--- src/rtl/rng_sample_fifo.sv ---
`default_nettype none
// ============================================================================
//  Module   : rng_sample_fifo
//  Purpose  : Output buffer for the rng block. Every cycle in which in_valid
//             is high offers one BY-bit sample. Each accepted sample is written
//             into a DEPTH-entry circular FIFO. The FIFO is first-word
//             fall-through and hands samples to the consumer over ready/valid.
//             When the FIFO is full and nothing is popped, the offered sample
//             is dropped and the sticky overflow flag is set.
//  Ports    :
//    clk        in   1      rising-edge clock
//    rst        in   1      synchronous active-high reset
//    in_sample  in   BY     sample from rng
//    in_valid   in   1      one sample offered per high cycle
//    out_data   out  BY     head-of-FIFO sample, 0 while empty
//    out_valid  out  1      FIFO non-empty
//    out_ready  in   1      consumer takes out_data this cycle
//    level      out  AW+1   occupancy 0..DEPTH
//    full       out  1      level == DEPTH
//    empty      out  1      level == 0
//    overflow   out  1      sticky: a sample was dropped
//    ovf_clear  in   1      clears overflow (and drop_count)
//    drop_count out  16     (RNG_FIFO_STATS_EN only) saturating drop counter
//  Config   : define RNG_FIFO_STATS_EN to add the drop_count output.
//  Revision : 1.0  initial release
// ============================================================================
module rng_sample_fifo #(
  parameter  int BY    = 16,
  parameter  int DEPTH = 16,
  localparam int AW    = $clog2(DEPTH)
) (
  input  logic          clk,
  input  logic          rst,
  input  logic [BY-1:0] in_sample,
  input  logic          in_valid,
  output logic [BY-1:0] out_data,
  output logic          out_valid,
  input  logic          out_ready,
  output logic [AW:0]   level,
  output logic          full,
  output logic          empty,
  output logic          overflow,
  input  logic          ovf_clear
`ifdef RNG_FIFO_STATS_EN
  ,
  output logic [15:0]   drop_count
`endif
);

  localparam logic [AW:0] c_FULL_LEVEL = DEPTH[AW:0];

  // --------------------------------------------------------------------------
  // State
  // --------------------------------------------------------------------------
  logic [BY-1:0] mem_q [DEPTH];
  logic [AW-1:0] wr_ptr_q, wr_ptr_d;
  logic [AW-1:0] rd_ptr_q, rd_ptr_d;
  logic [AW:0]   level_q,  level_d;
  logic          overflow_q, overflow_d;

  logic w_full;
  logic w_empty;
  logic w_pop;
  logic w_push;
  logic w_drop;

  // Status comes only from the registered level. This keeps in_valid away
  // from every out_* output.
  assign w_full  = (level_q == c_FULL_LEVEL);
  assign w_empty = (level_q == '0);

  // A full FIFO still accepts a sample when the head is popped in the same
  // cycle. That is the one allowed combinational path, out_ready -> push.
  assign w_pop  = !w_empty && out_ready;
  assign w_push = in_valid && (!w_full || w_pop);
  assign w_drop = in_valid && w_full && !w_pop;

  // --------------------------------------------------------------------------
  // Next-state logic
  // --------------------------------------------------------------------------
  always_comb begin
    wr_ptr_d   = wr_ptr_q;
    rd_ptr_d   = rd_ptr_q;
    level_d    = level_q;
    overflow_d = overflow_q;

    // Pointers are exactly AW bits wide, so DEPTH-1 wraps to 0 on its own.
    if (w_push) begin
      wr_ptr_d = wr_ptr_q + 1'b1;
    end
    if (w_pop) begin
      rd_ptr_d = rd_ptr_q + 1'b1;
    end

    if (w_push && !w_pop) begin
      level_d = level_q + 1'b1;
    end else if (w_pop && !w_push) begin
      level_d = level_q - 1'b1;
    end

    // A drop has priority over a clear in the same cycle.
    if (w_drop) begin
      overflow_d = 1'b1;
    end else if (ovf_clear) begin
      overflow_d = 1'b0;
    end
  end

  // --------------------------------------------------------------------------
  // Control registers
  // --------------------------------------------------------------------------
  always_ff @(posedge clk) begin
    if (rst) begin
      wr_ptr_q   <= '0;
      rd_ptr_q   <= '0;
      level_q    <= '0;
      overflow_q <= 1'b0;
    end else begin
      wr_ptr_q   <= wr_ptr_d;
      rd_ptr_q   <= rd_ptr_d;
      level_q    <= level_d;
      overflow_q <= overflow_d;
    end
  end

  // Storage is not reset. out_data is masked while empty, so stale contents
  // never reach the consumer. Writes are gated during reset so that an
  // in_valid in the reset cycle has no effect.
  always_ff @(posedge clk) begin
    if (!rst && w_push) begin
      mem_q[wr_ptr_q] <= in_sample;
    end
  end

  // --------------------------------------------------------------------------
  // Optional drop statistics
  // --------------------------------------------------------------------------
`ifdef RNG_FIFO_STATS_EN
  logic [15:0] drop_count_q, drop_count_d;

  always_comb begin
    drop_count_d = drop_count_q;
    if (ovf_clear) begin
      // A drop in the clearing cycle is counted against the fresh count.
      drop_count_d = w_drop ? 16'd1 : 16'd0;
    end else if (w_drop && (drop_count_q != 16'hFFFF)) begin
      drop_count_d = drop_count_q + 16'd1;
    end
  end

  always_ff @(posedge clk) begin
    if (rst) begin
      drop_count_q <= '0;
    end else begin
      drop_count_q <= drop_count_d;
    end
  end

  assign drop_count = drop_count_q;
`endif

  // --------------------------------------------------------------------------
  // Outputs
  // --------------------------------------------------------------------------
  assign out_data  = w_empty ? '0 : mem_q[rd_ptr_q];
  assign out_valid = !w_empty;
  assign level     = level_q;
  assign full      = w_full;
  assign empty     = w_empty;
  assign overflow  = overflow_q;

endmodule
`default_nettype wire

--- config.mk ---
export PLATFORM = asap7
export DESIGN_NAME = rng_sample_fifo
export DESIGN_NICKNAME = d
export VERILOG_FILES = /design/src/rtl/rng_sample_fifo.sv
export SDC_FILE = /design/constraint.sdc
export NUM_CORES = 1
export LEC_CHECK = 0
export CAP_MARGIN = 20
export CORE_MARGIN = 1
export CORE_UTILIZATION = 60
export CORNER = TC
export CTS_CLUSTER_DIAMETER = 25
export DETAILED_ROUTE_END_ITERATION = 8
export DONT_BUFFER_PORTS = 1
export PLACE_DENSITY = 0.78
export SYNTH_ARGS = -nofsm -noshare
export SYNTH_HDL_FRONTEND = slang
export SYNTH_SLANG_ARGS = --single-unit
--- constraint.sdc ---
# times in ps, capacitances in fF
create_clock -name clk -period 534 [get_ports clk]
set_input_delay 26.7 -clock clk [delete_from_list [all_inputs] [get_ports clk]]
set_output_delay 26.7 -clock clk [all_outputs]
set_load 1 [all_outputs]
## Word level (Yosys, flattened, before mapping)

Memory sizes are Yosys's and may differ from the RTL's. A register that Yosys moved wholly into a read port is not among the register bits.
Cells that the tools add are included.

- Bits in registers: 14
- Memories: 1
- Latch bits: 0
- Logic and storage cells: 35
- Memory bits (read-only): 0
- RAM bits: 256

- Reduce and logical (&&, ||, !) cells: 16
- Multiplexer cells: 9
- Eq/ne operators: 1
- Add/subtract/negate cells: 4
- Shift-type cells: 0
- Bitwise operators: 0
- Multiply operators: 0
- Div/mod/pow operators: 0
- $lt $le $gt $ge: 0

Memory list:

| name | words | bits a word | read ports | clocked after Yosys merged registers in | write ports | RTL line | source |
|---|---|---|---|---|---|---|---|
| mem_q | 16 | 16 | 1 | 1 | 1 | 55 | `logic [BY-1:0] mem_q [DEPTH];` |

Operators by type and width:

| operator | count |
|---|---|
| 2-to-1 mux 16 bit | 1 |
| 2-to-1 mux 5 bit | 2 |
| adder 4 x 1 -> 4 bit (second input constant) | 2 |
| 2-to-1 mux 4 bit | 2 |
| logical AND 1 bit | 7 |
| adder 5 x 1 -> 5 bit (second input constant) | 1 |
| == test 5 bit (second input constant) | 1 |
| logical NOT 1 bit | 5 |
| logical NOT 5 bit | 1 |
| subtractor 5 x 1 -> 5 bit (second input constant) | 1 |
| 2-to-1 mux 1 bit | 4 |
| nonzero test 2 bit | 2 |
| logical OR 1 bit | 1 |

## Depth between registers and ports, before layout

Gate-level depths: netlist (run 1).

- Depth in word-level cells: 9
- Depth in mapped cells: 10
- Depth with buffers taken out: 9

## Worst setup path before layout (run 1)

Ideal clock, no wire load.

- Path type: reg2reg
- From: register level_q[1] (netlist: level[1])
- To: register level_q[3] (netlist: level[3])
- Setup slack: 154.2 ps
- Period minus slack after synthesis: 379.8 ps
- Buffers on the path: 1
- Arrival time: 362.6 ps
- Stages on the path, launching flop included: 11
- Setup time: 17.2 ps
- Path through: DFFHQNx1 AND5x2 OR2x2 BUFx2 AND2x2 FAx1 FAx1 AND3x1 AO32x1 XNOR2x2 AND2x2

- Longest elaborated chain between the ends: 8

Ends and longest elaborated chain:

| what | RTL line | source |
|---|---|---|
| from (decl) | 58 | `logic [AW:0] level_q, level_d;` |
| from (signal assigned) | 121 | `level_q <= level_d;` |
| logical NOT 5 bit * | 70 | `assign w_empty = (level_q == '0);` |
| via empty | 41 | `output logic empty,` |
| logical NOT 1 bit * | 74 | `assign w_pop = !w_empty && out_ready;` |
| logical AND 1 bit * | 74 |  |
| logical OR 1 bit | 75 | `assign w_push = in_valid && (!w_full \|\| w_pop);` |
| logical AND 1 bit | 75 |  |
| logical NOT 1 bit | 97 | `end else if (w_pop && !w_push) begin` |
| logical AND 1 bit | 97 |  |
| nonzero test 2 bit (no line) | - |  |

The timed path passes the listed nets; every way through them passes the cells marked *. The select of a mux whose other input is x is not followed.
A chain may end at the register's enable or synchronous reset.

==> results.py, run 1 <==
metrics = {
    "worst_setup_path": {
        "cp_slowest_stage_delay_ps": 79,
        "crit_path_max_fanout": 35,
        "critPathLaunchType": "flip-flop",
        "cp.arrival_ps": 435,
        "cp_slowest_cell": "NOR2x1",
        "critPathRequiredTime_ps": 507,
        "crit_family": "simple AND/OR/NAND/NOR gates",
        "critPathCaptureType": "primary output",
        "critPathKind": "flip-flop to primary output",
        "critPathBufInv": 1,
        "path_cells": "BUFx3 > NOR2x1 > OA211x2 > OR4x1 > AO221x1",
    },
    "floorplan": {
        "rows": 64,
        "initial_core_util_pct": 60.9,
        "die_h_microns": 19.5,
        "ios": 46,
        "core_area_sq_um": 301,
        "die_width_microns": 19.5,
        "dieArea_sq_um": 380,
    },
    "routing": {
        "drc": 0,
        "drt-wirelength-per-cell_microns": 2.19,
        "drtPass1Iterations": 4,
        "antenna_left": 0,
        "drtIter0Drc": 302,
        "routed_via_density": 7.51,
        "vias": 12315,
        "wl_mm": 3.59,
    },
    "power_and_ir_drop": {
        "power.switching_w": 0.000557,
        "pwr-share-seq_pct": 43.7,
        "swShare_pct": 29.0,
        "cell_internal_pwr_w": 0.00136,
        "p_per_area_mw_per_mm2": 9780,
        "power_frac_comb_pct": 30.5,
        "leakage_nw": 178,
        "ir_drop_mv": 2.58,
        "clockPowerShare_pct": 25.8,
    },
    "clock_tree": {
        "clkTransAtPathRegs_ps": 16,
        "cts_resized": 0,
        "clock_sinks": 274,
        "cts_max_path_buffers": 3,
        "cts_setup_buffers": 0,
        "htreeDepth": 2,
        "numCtsBuffers": 34,
        "cts_tree": "done",
        "postCtsHoldBufs": 98,
        "root_buffer": "BUFx4",
        "clk_latency_ps": 92,
    },
    "logic_synthesis": {
        "yosysTopAreaCell": "DFFHQNx1",
        "yosys_warnings": 1,
        "synth.top_cell.area_share_pct": 43.6,
        "seq_area_frac_synth_pct": 43.6,
        "synth.area.top_cells": "DFFHQNx1 (44%), NAND2x1 (12%), OA21x2 (9.0%)",
        "syn_area_sq_um": 183,
        "synth_nets": 1469,
        "synth_cell_types": 36,
        "avgSynthCellArea_sq_um": 0.127,
        "synth_seq_cells": 274,
        "netlist_instances": 1446,
    },
    "sta": {
        "fmax_mhz": 2170,
        "tns_ps": 0,
        "fin_ws_ps": 72.5,
        "finalHoldViolCount": 0,
        "fin_crit_sh_pct": 86.4,
        "fin_crit_ps": 462,
        "slew_viol_final": 0,
        "worst_clock_skew_ps": 4.32,
        "setup_viol": 0,
        "worstMarginPinSlew_ps": 238,
        "rsz0062_at_grt": "false",
        "slew_headroom_pct": 25.5,
    },
    "layout": {
        "fin_nets": 1514,
        "fill_cells": 1503,
        "areaGrowthSynthToFinish_pct": 6.92,
        "drive_gt1_share_pct": 33.7,
        "antenna_cells": 0,
    },
    "flow_run": {
        "cap_violations": 0,
    },
    "min_path": {
        "min-delay-path-class": "primary input to flip-flop",
    },
    "placement": {
        "gp_congestion": 0.546,
        "io_buffers": 0,
        "hpwl_mm": 2.00,
        "dp_slack_ps": 149,
    },
    "global_routing": {
        "grt_max_degree": 106,
        "grt_pass1_vias": 11204,
        "grt_pass1_wl_mm": 5.63,
        "grt-ovfl-total": 0,
        "track_usage_pct": 11.4,
    },
    "status": {
        "status": "finished clean",
    },
}
final cells by class:
type | instances | area [sq um] | area share (%)
clock buffers | 56 | 8.16 | 4.16
clock inverters | 1 | 0.0729 | 0.0372
inverters | 149 | 6.63 | 3.38
multi-input cells | 913 | 88.4 | 45.1
flip-flops and latches | 274 | 79.9 | 40.8
well taps | 128 | 3.73 | 1.90
repair buffers | 119 | 9.14 | 4.66
path summary, 6_finish.rpt:
check          startpoint            to  slack [ps]  cells past startpoint
max reg2reg      level[1]      level[3]         150                      9
max             flip-flop  out_data[11]          72                      5
min reg2reg  mem_q[6][15]  mem_q[6][15]          66                      2
min          in_sample[9]   mem_q[5][9]           6                      4
kinds of logic after synthesis:
kind of cell / count (synthesis) / share of synthesized area (%)
xor+xnor: 5 / 0.437
fa+ha+maj: 2 / 0.223
compound gates: 444 / 25.0
simple gates: 462 / 22.5
buf+inv: 259 / 8.23
flops: 274 / 43.6
power by group through the flow:
| stage | clock (W) | combinational (W) | sequential [W] |
|---|---|---|---|
| floorplan | 0 | 0.000515 | 0.000847 |
| global placement | 0 | 0.000545 | 0.000855 |
| detailed placement | 0 | 0.000549 | 0.000856 |
| CTS | 0.000497 | 0.000583 | 0.000838 |
| global route | 0.000518 | 0.000612 | 0.000843 |
| finish | 0.000495 | 0.000585 | 0.000838 |
registers in the layout, indices dropped and copies added, names as in the netlist, named ones only:
name      cells
overflow      1
level         5
wr_ptr_q      4
mem_q       256
rd_ptr_q      4
metal layers:
metal	global-route usage, %	up-vias	wire length, microns
M7	0	-	0
M4	2.52	80	354
M3	23.6	639	1760
M1	-	4869	-
M5	2.42	0	85
M6	0	0	0
M2	26.8	6727	1390
worst reg2reg max path: stages, from the launching register on:
cell	delay [ps]
DFFHQNx1	75
AND4x2	56
AOI21x1	29
AND2x2	33
FAx1	40
FAx1	36
AND3x1	26
AO32x1	31
XNOR2x2	29
AND2x2	19
Yosys cell counts, drive strengths merged:
cell / count
XOR2: 2
AO21: 146
NOR2: 117
AO32: 1
OAI21: 2
OA211: 114
AOI21: 2
NAND3: 1
AND2: 30
OAI22: 1
AOI22: 1
OR4: 26
OR3: 5
INV: 149
OR2: 2
OR5: 1
BUF: 110
AND4: 9
FA: 2
NAND2: 261
OA21: 161
DFFHQN: 274
AND3: 9
XNOR2: 3
AO221: 16
AND5: 1
metrics by stage:
| step | instances | total power (W) | utilization (%) | cell area (sq um) | hold slack [ps] |
|---|---|---|---|---|---|
| after global placement | 1484 | 0.00140 | 59.9 | 181 | 35.8 |
| after floorplan | 1446 | 0.00136 | - | 183 | 34.9 |
| final | 1640 | 0.00192 | 65.1 | 196 | 6.47 |
| after global routing | 1640 | 0.00197 | 65.1 | 196 | 1.45 |
| after CTS | 1639 | 0.00192 | 65.0 | 196 | 1.32 |
| after detailed placement | 1484 | 0.00141 | 59.9 | 181 | 36.1 |
placed cells by master (no fill, tap or decap), types with 3 or more instances in the layout:
cell type  instances
BUFx3             17
BUFx10             4
INVx1            144
NAND2x1          260
OR4x1             25
BUFx8             30
AO221x1           16
NOR2x1           117
BUFx4f             8
OA21x2           161
BUFx2            108
BUFx4              5
AO21x2            10
INVx3              4
OR3x1              4
AND2x2            30
OA211x2          114
AND3x1             8
DFFHQNx1         273
AND4x1             8
AO21x1           136
BUFx6f             3
XNOR2x2            3
No activity file was read; power rests on OpenSTA's default activity.
==> inputs of run 2 (changes only) <==
==> constraint.sdc (replaced) <==
# times in ps, capacitances in fF
create_clock -name clk -period 534 [get_ports clk]
set_input_delay 0 -clock clk [delete_from_list [all_inputs] [get_ports clk]]
set_output_delay 0 -clock clk [all_outputs]
set_load 1 [all_outputs]
==> results.py, run 2 (synthesis results as in run 1) <==
metrics = {
    "worst_setup_path": {
        "critPathKind": "flip-flop to primary output",
        "crit_path_max_fanout": 36,
        "cp.arrival_ps": 466,
        "critPathRequiredTime_ps": 534,
        "critPathLaunchType": "flip-flop",
        "critPathCaptureType": "primary output",
    },
    "layout": {
        "final_cells": 1659,
        "seq_area_sq_um": 79.9,
        "design_area_sq_um": 197,
        "largest_reg_flops": 256,
        "final_common_cell": "DFFHQNx1",
        "multi_input_area_sq_um": 88.4,
        "layout_common_cells": "DFFHQNx1 (273), NAND2x1 (260), OA21x2 (161)",
        "areaGrowthSynthToFinish_pct": 7.58,
        "fill_cells": 1524,
        "largest-register": "mem_q",
        "drive_gt1_share_pct": 34.6,
        "fin_nets": 1536,
        "antenna_cells": 0,
    },
    "sta": {
        "tns_ps": 0,
        "fmax_mhz": 2150,
        "slew_viol_final": 0,
        "fin_crit_sh_pct": 87.3,
        "setup_viol": 0,
        "fin_crit_ps": 466,
        "worst_clock_skew_ps": 6.69,
        "worstMarginPinSlew_ps": 152,
        "finalHoldViolCount": 0,
        "rsz0062_at_grt": "false",
        "slew_headroom_pct": 52.6,
        "fin_ws_ps": 67.9,
    },
    "placement": {
        "dp.cells": 1483,
        "hpwl_mm": 2.01,
        "gp_congestion": 0.557,
        "dp_slack_ps": 145,
        "io_buffers": 0,
        "place_area_sq_um": 181,
    },
    "routing": {
        "drt-wirelength-per-cell_microns": 2.10,
        "drc": 0,
        "dr_wl_m4_microns": 317,
        "wl_mm": 3.48,
        "m3_length_mm": 1.76,
        "routed_via_density": 7.43,
        "vias": 12333,
        "drtPass1Iterations": 4,
        "antenna_left": 0,
        "routedLengthm2_mm": 1.34,
        "drtIter0Drc": 330,
    },
    "flow_run": {
        "cap_violations": 0,
    },
    "floorplan": {
        "initial_core_util_pct": 60.9,
        "rows": 64,
        "die_h_microns": 19.5,
        "die_width_microns": 19.5,
        "ios": 46,
        "core_area_sq_um": 301,
        "dieArea_sq_um": 380,
    },
    "clock_tree": {
        "root_buffer": "BUFx4",
        "numCtsBuffers": 34,
        "clk_latency_ps": 94,
        "clkTransAtPathRegs_ps": 15,
        "clock_sinks": 274,
        "htreeDepth": 2,
        "cts_max_path_buffers": 3,
        "cts_tree": "done",
    },
    "power_and_ir_drop": {
        "leakage_nw": 180,
        "p_per_area_mw_per_mm2": 9640,
        "ir_drop_mv": 2.61,
    },
    "global_routing": {
        "grt_max_degree": 82,
        "grt-ovfl-total": 0,
        "grt_pass1_vias": 11195,
        "grt_pass1_wl_mm": 5.50,
        "track_usage_pct": 11.0,
    },
    "status": {
        "status": "finished clean",
    },
    "min_path": {
        "min-delay-path-class": "primary input to flip-flop",
    },
}
[run 2: changes by cell type in the layout (fill, tap and decap cells not counted), sizes merged]
cell | before | now
INV | 150 | 151
BUF | 175 | 193
[run 2: cell type report]
cell class	count	area share (%)
sequential	274	40.5
tap	128	1.89
clock buffer	52	3.86
inverter	149	3.36
clock inverter	2	0.0739
multi-input combinational	913	44.8
timing repair buffer	141	5.50
[run 2: per-stage QoR]
stage                     util [%]  hold WS (ps)  total power [W]
after floorplan                  -          8.20          0.00136
after global placement        59.9          9.21          0.00140
after detailed placement      59.9          9.23          0.00140
after CTS                     65.4          1.00          0.00190
after global routing          65.5         0.963          0.00196
final                         65.5          4.39          0.00190
[run 2: power by group]
group / leakage [nW] / internal [W] / switching [W] / total [W]
Combinational: 109 / 0.000323 / 0.000262 / 0.000585
Clock: 10.1 / 0.000263 / 0.000210 / 0.000473
Sequential: 60.4 / 0.000763 / 0.0000803 / 0.000843
Total: 180 / 0.00135 / 0.000553 / 0.00190
[run 2: critical path, stage by stage (launching register included)]
cell      delay [ps]
DFFHQNx1          50
BUFx3             45
INVx2             71
AND2x2            65
OA211x2           49
OR4x1             42
AO221x1           36
[run 2: final timing paths]
kind / startpoint / end / slack [ps] / cells past startpoint
setup / recovery: flip-flop / out_data[13] / 68 / 6
hold / removal: in_sample[12] / mem_q[3][12] / 4 / 5
setup reg to reg: level[1] / level[3] / 145 / 9
hold reg to reg: mem_q[14][3] / mem_q[14][3] / 66 / 2
[run 2: timing repair]
item                      4_1_cts  5_1_grt
resized for setup               0        0
hold endpoints to repair      274        1
setup buffers                   0        0
hold buffers                  121        1
[run 2: per-layer routing]
| layer | GRT usage (%) | share of wire (%) |
|---|---|---|
| M2 | 25.4 | 39 |
| M3 | 23.4 | 51 |
| M4 | 2.43 | 9.1 |
| M5 | 1.93 | 1.7 |
| M6 | 0 | 0 |
| M7 | 0 | 0 |
==> inputs of run 3 (changes only) <==
REMOVE_ABC_BUFFERS = 1   (was default)
clock period = 580 ps   (was 534 ps; I/O delays follow)
==> results.py, run 3 (synthesis results as in run 1) <==
metrics = {
    "placement": {
        "io_buffers": 0,
        "gp_congestion": 0.549,
        "place_area_sq_um": 181,
        "hpwl_mm": 2.03,
    },
    "power_and_ir_drop": {
        "p_per_area_mw_per_mm2": 8950,
        "ir_drop_mv": 2.33,
        "leakage_nw": 180,
    },
    "worst_setup_path": {
        "path_cells": "INVx2 > AND2x2 > OA211x2 > OR4x1 > AO221x1",
        "reg2regPathDepth": 7,
        "crit_family": "flip-flops",
        "critPathLaunchType": "flip-flop",
        "rr_endpoint": "mem_q[0][0]",
        "critPathCaptureType": "primary output",
        "worstSetupEndpoint": "out_data[14]",
        "crit_path_max_fanout": 33,
        "worst-path-stages": 5,
        "r2r_setup_slack_ps": 181,
        "cp_slowest_stage_delay_ps": 118,
        "critPathRequiredTime_ps": 580,
        "cp_slowest_cell": "DFFHQNx1",
        "r2r-start": "level[1]",
        "cp.arrival_ps": 517,
        "critPathBufInv": 1,
        "critPathKind": "flip-flop to primary output",
    },
    "routing": {
        "drt-wirelength-per-cell_microns": 2.15,
        "drtIter0Drc": 328,
        "wl_mm": 3.57,
        "vias": 12384,
        "antenna_left": 0,
        "drtPass1Iterations": 4,
        "drc": 0,
        "routed_via_density": 7.45,
    },
    "clock_tree": {
        "clkTransAtPathRegs_ps": 15,
        "cts_setup_buffers": 0,
        "postCtsHoldBufs": 118,
        "htreeDepth": 2,
        "clock_sinks": 274,
        "cts_resized": 0,
        "clk_latency_ps": 94,
        "cts_tree": "done",
        "numCtsBuffers": 34,
        "root_buffer": "BUFx4",
        "cts_max_path_buffers": 3,
    },
    "layout": {
        "fill_cells": 1560,
        "final_common_cell": "DFFHQNx1",
        "multi_input_area_sq_um": 88.4,
        "areaGrowthSynthToFinish_pct": 7.77,
        "largest-register": "mem_q",
        "fin_nets": 1533,
        "seq_area_sq_um": 79.9,
        "design_area_sq_um": 198,
        "layout_common_cells": "DFFHQNx1 (273), NAND2x1 (260), OA21x2 (161)",
        "drive_gt1_share_pct": 34.7,
        "antenna_cells": 0,
        "largest_reg_flops": 256,
    },
    "floorplan": {
        "initial_core_util_pct": 60.9,
        "ios": 46,
        "rows": 64,
        "die_width_microns": 19.5,
        "dieArea_sq_um": 380,
        "die_h_microns": 19.5,
        "core_area_sq_um": 301,
    },
    "min_path": {
        "min_path_cells": 5,
        "worstHoldStart": "in_sample[14]",
        "min-delay-path-class": "primary input to flip-flop",
    },
    "sta": {
        "rsz0062_at_grt": "false",
        "worstMarginPinSlew_ps": 199,
        "fmax_mhz": 1940,
        "slew_viol_final": 0,
        "fin_crit_sh_pct": 89.1,
        "worst_clock_skew_ps": 7.01,
        "finalHoldViolCount": 0,
        "fin_crit_ps": 517,
        "setup_viol": 0,
        "slew_headroom_pct": 37.7,
        "timing.hold.ws_ps": 3.95,
    },
    "status": {
        "status": "finished clean",
    },
    "global_routing": {
        "grt_pass1_wl_mm": 5.63,
        "grt-ovfl-total": 0,
        "grt_pass1_vias": 11269,
        "grt_max_degree": 73,
        "track_usage_pct": 11.3,
    },
    "flow_run": {
        "cap_violations": 0,
    },
}
[run 3: metrics by stage]
step	setup TNS, ps	setup slack [ps]	std cells	utilization, %	power (W)
after floorplan	-7240	-455	1336	-	0.00125
after global placement	0	171	1484	60.0	0.00129
final	0	63.4	1662	65.6	0.00177
after global routing	0	42.8	1662	65.6	0.00182
after detailed placement	0	167	1484	60.0	0.00129
after CTS	0	66.6	1662	65.6	0.00177
[run 3: cell type report]
class / count / share of cell area, %
repair buffers: 138 / 5.36
multi-input cells: 913 / 44.7
well taps: 128 / 1.89
clock inverters: 1 / 0.0369
clock buffers: 59 / 4.19
flip-flops and latches: 274 / 40.4
inverters: 149 / 3.36
[run 3: metal layers]
layer  up-vias  GRT usage [%]  routed length (microns)
M1        4911              -                        -
M2        6764           26.3                     1370
M3         627           24.1                     1790
M4          82           2.12                      332
M5           0           2.22                       83
M6           0              0                        0
M7           -              0                        0
[run 3: where the power goes]
part,internal [W],switching [W],leakage (nW)
Combinational,0.000298,0.000231,109
Clock,0.000259,0.000198,10.7
Sequential,0.000702,0.0000812,60.4
Total,0.00126,0.000510,180
[run 3: how the worst min path moves through the flow]
stage	to	slack, ps
floorplan	mem_q[7][0]	8
global placement	mem_q[9][0]	9
detailed placement	mem_q[1][4]	9
CTS	level[3]	0.5
global route	mem_q[10][11]	0.03
finish	mem_q[3][14]	4
[run 3: tightest hold or removal path, cell delays in order]
cell	delay, ps
BUFx2	15
BUFx2	17
BUFx2	17
BUFx2	32
OA21x2	30
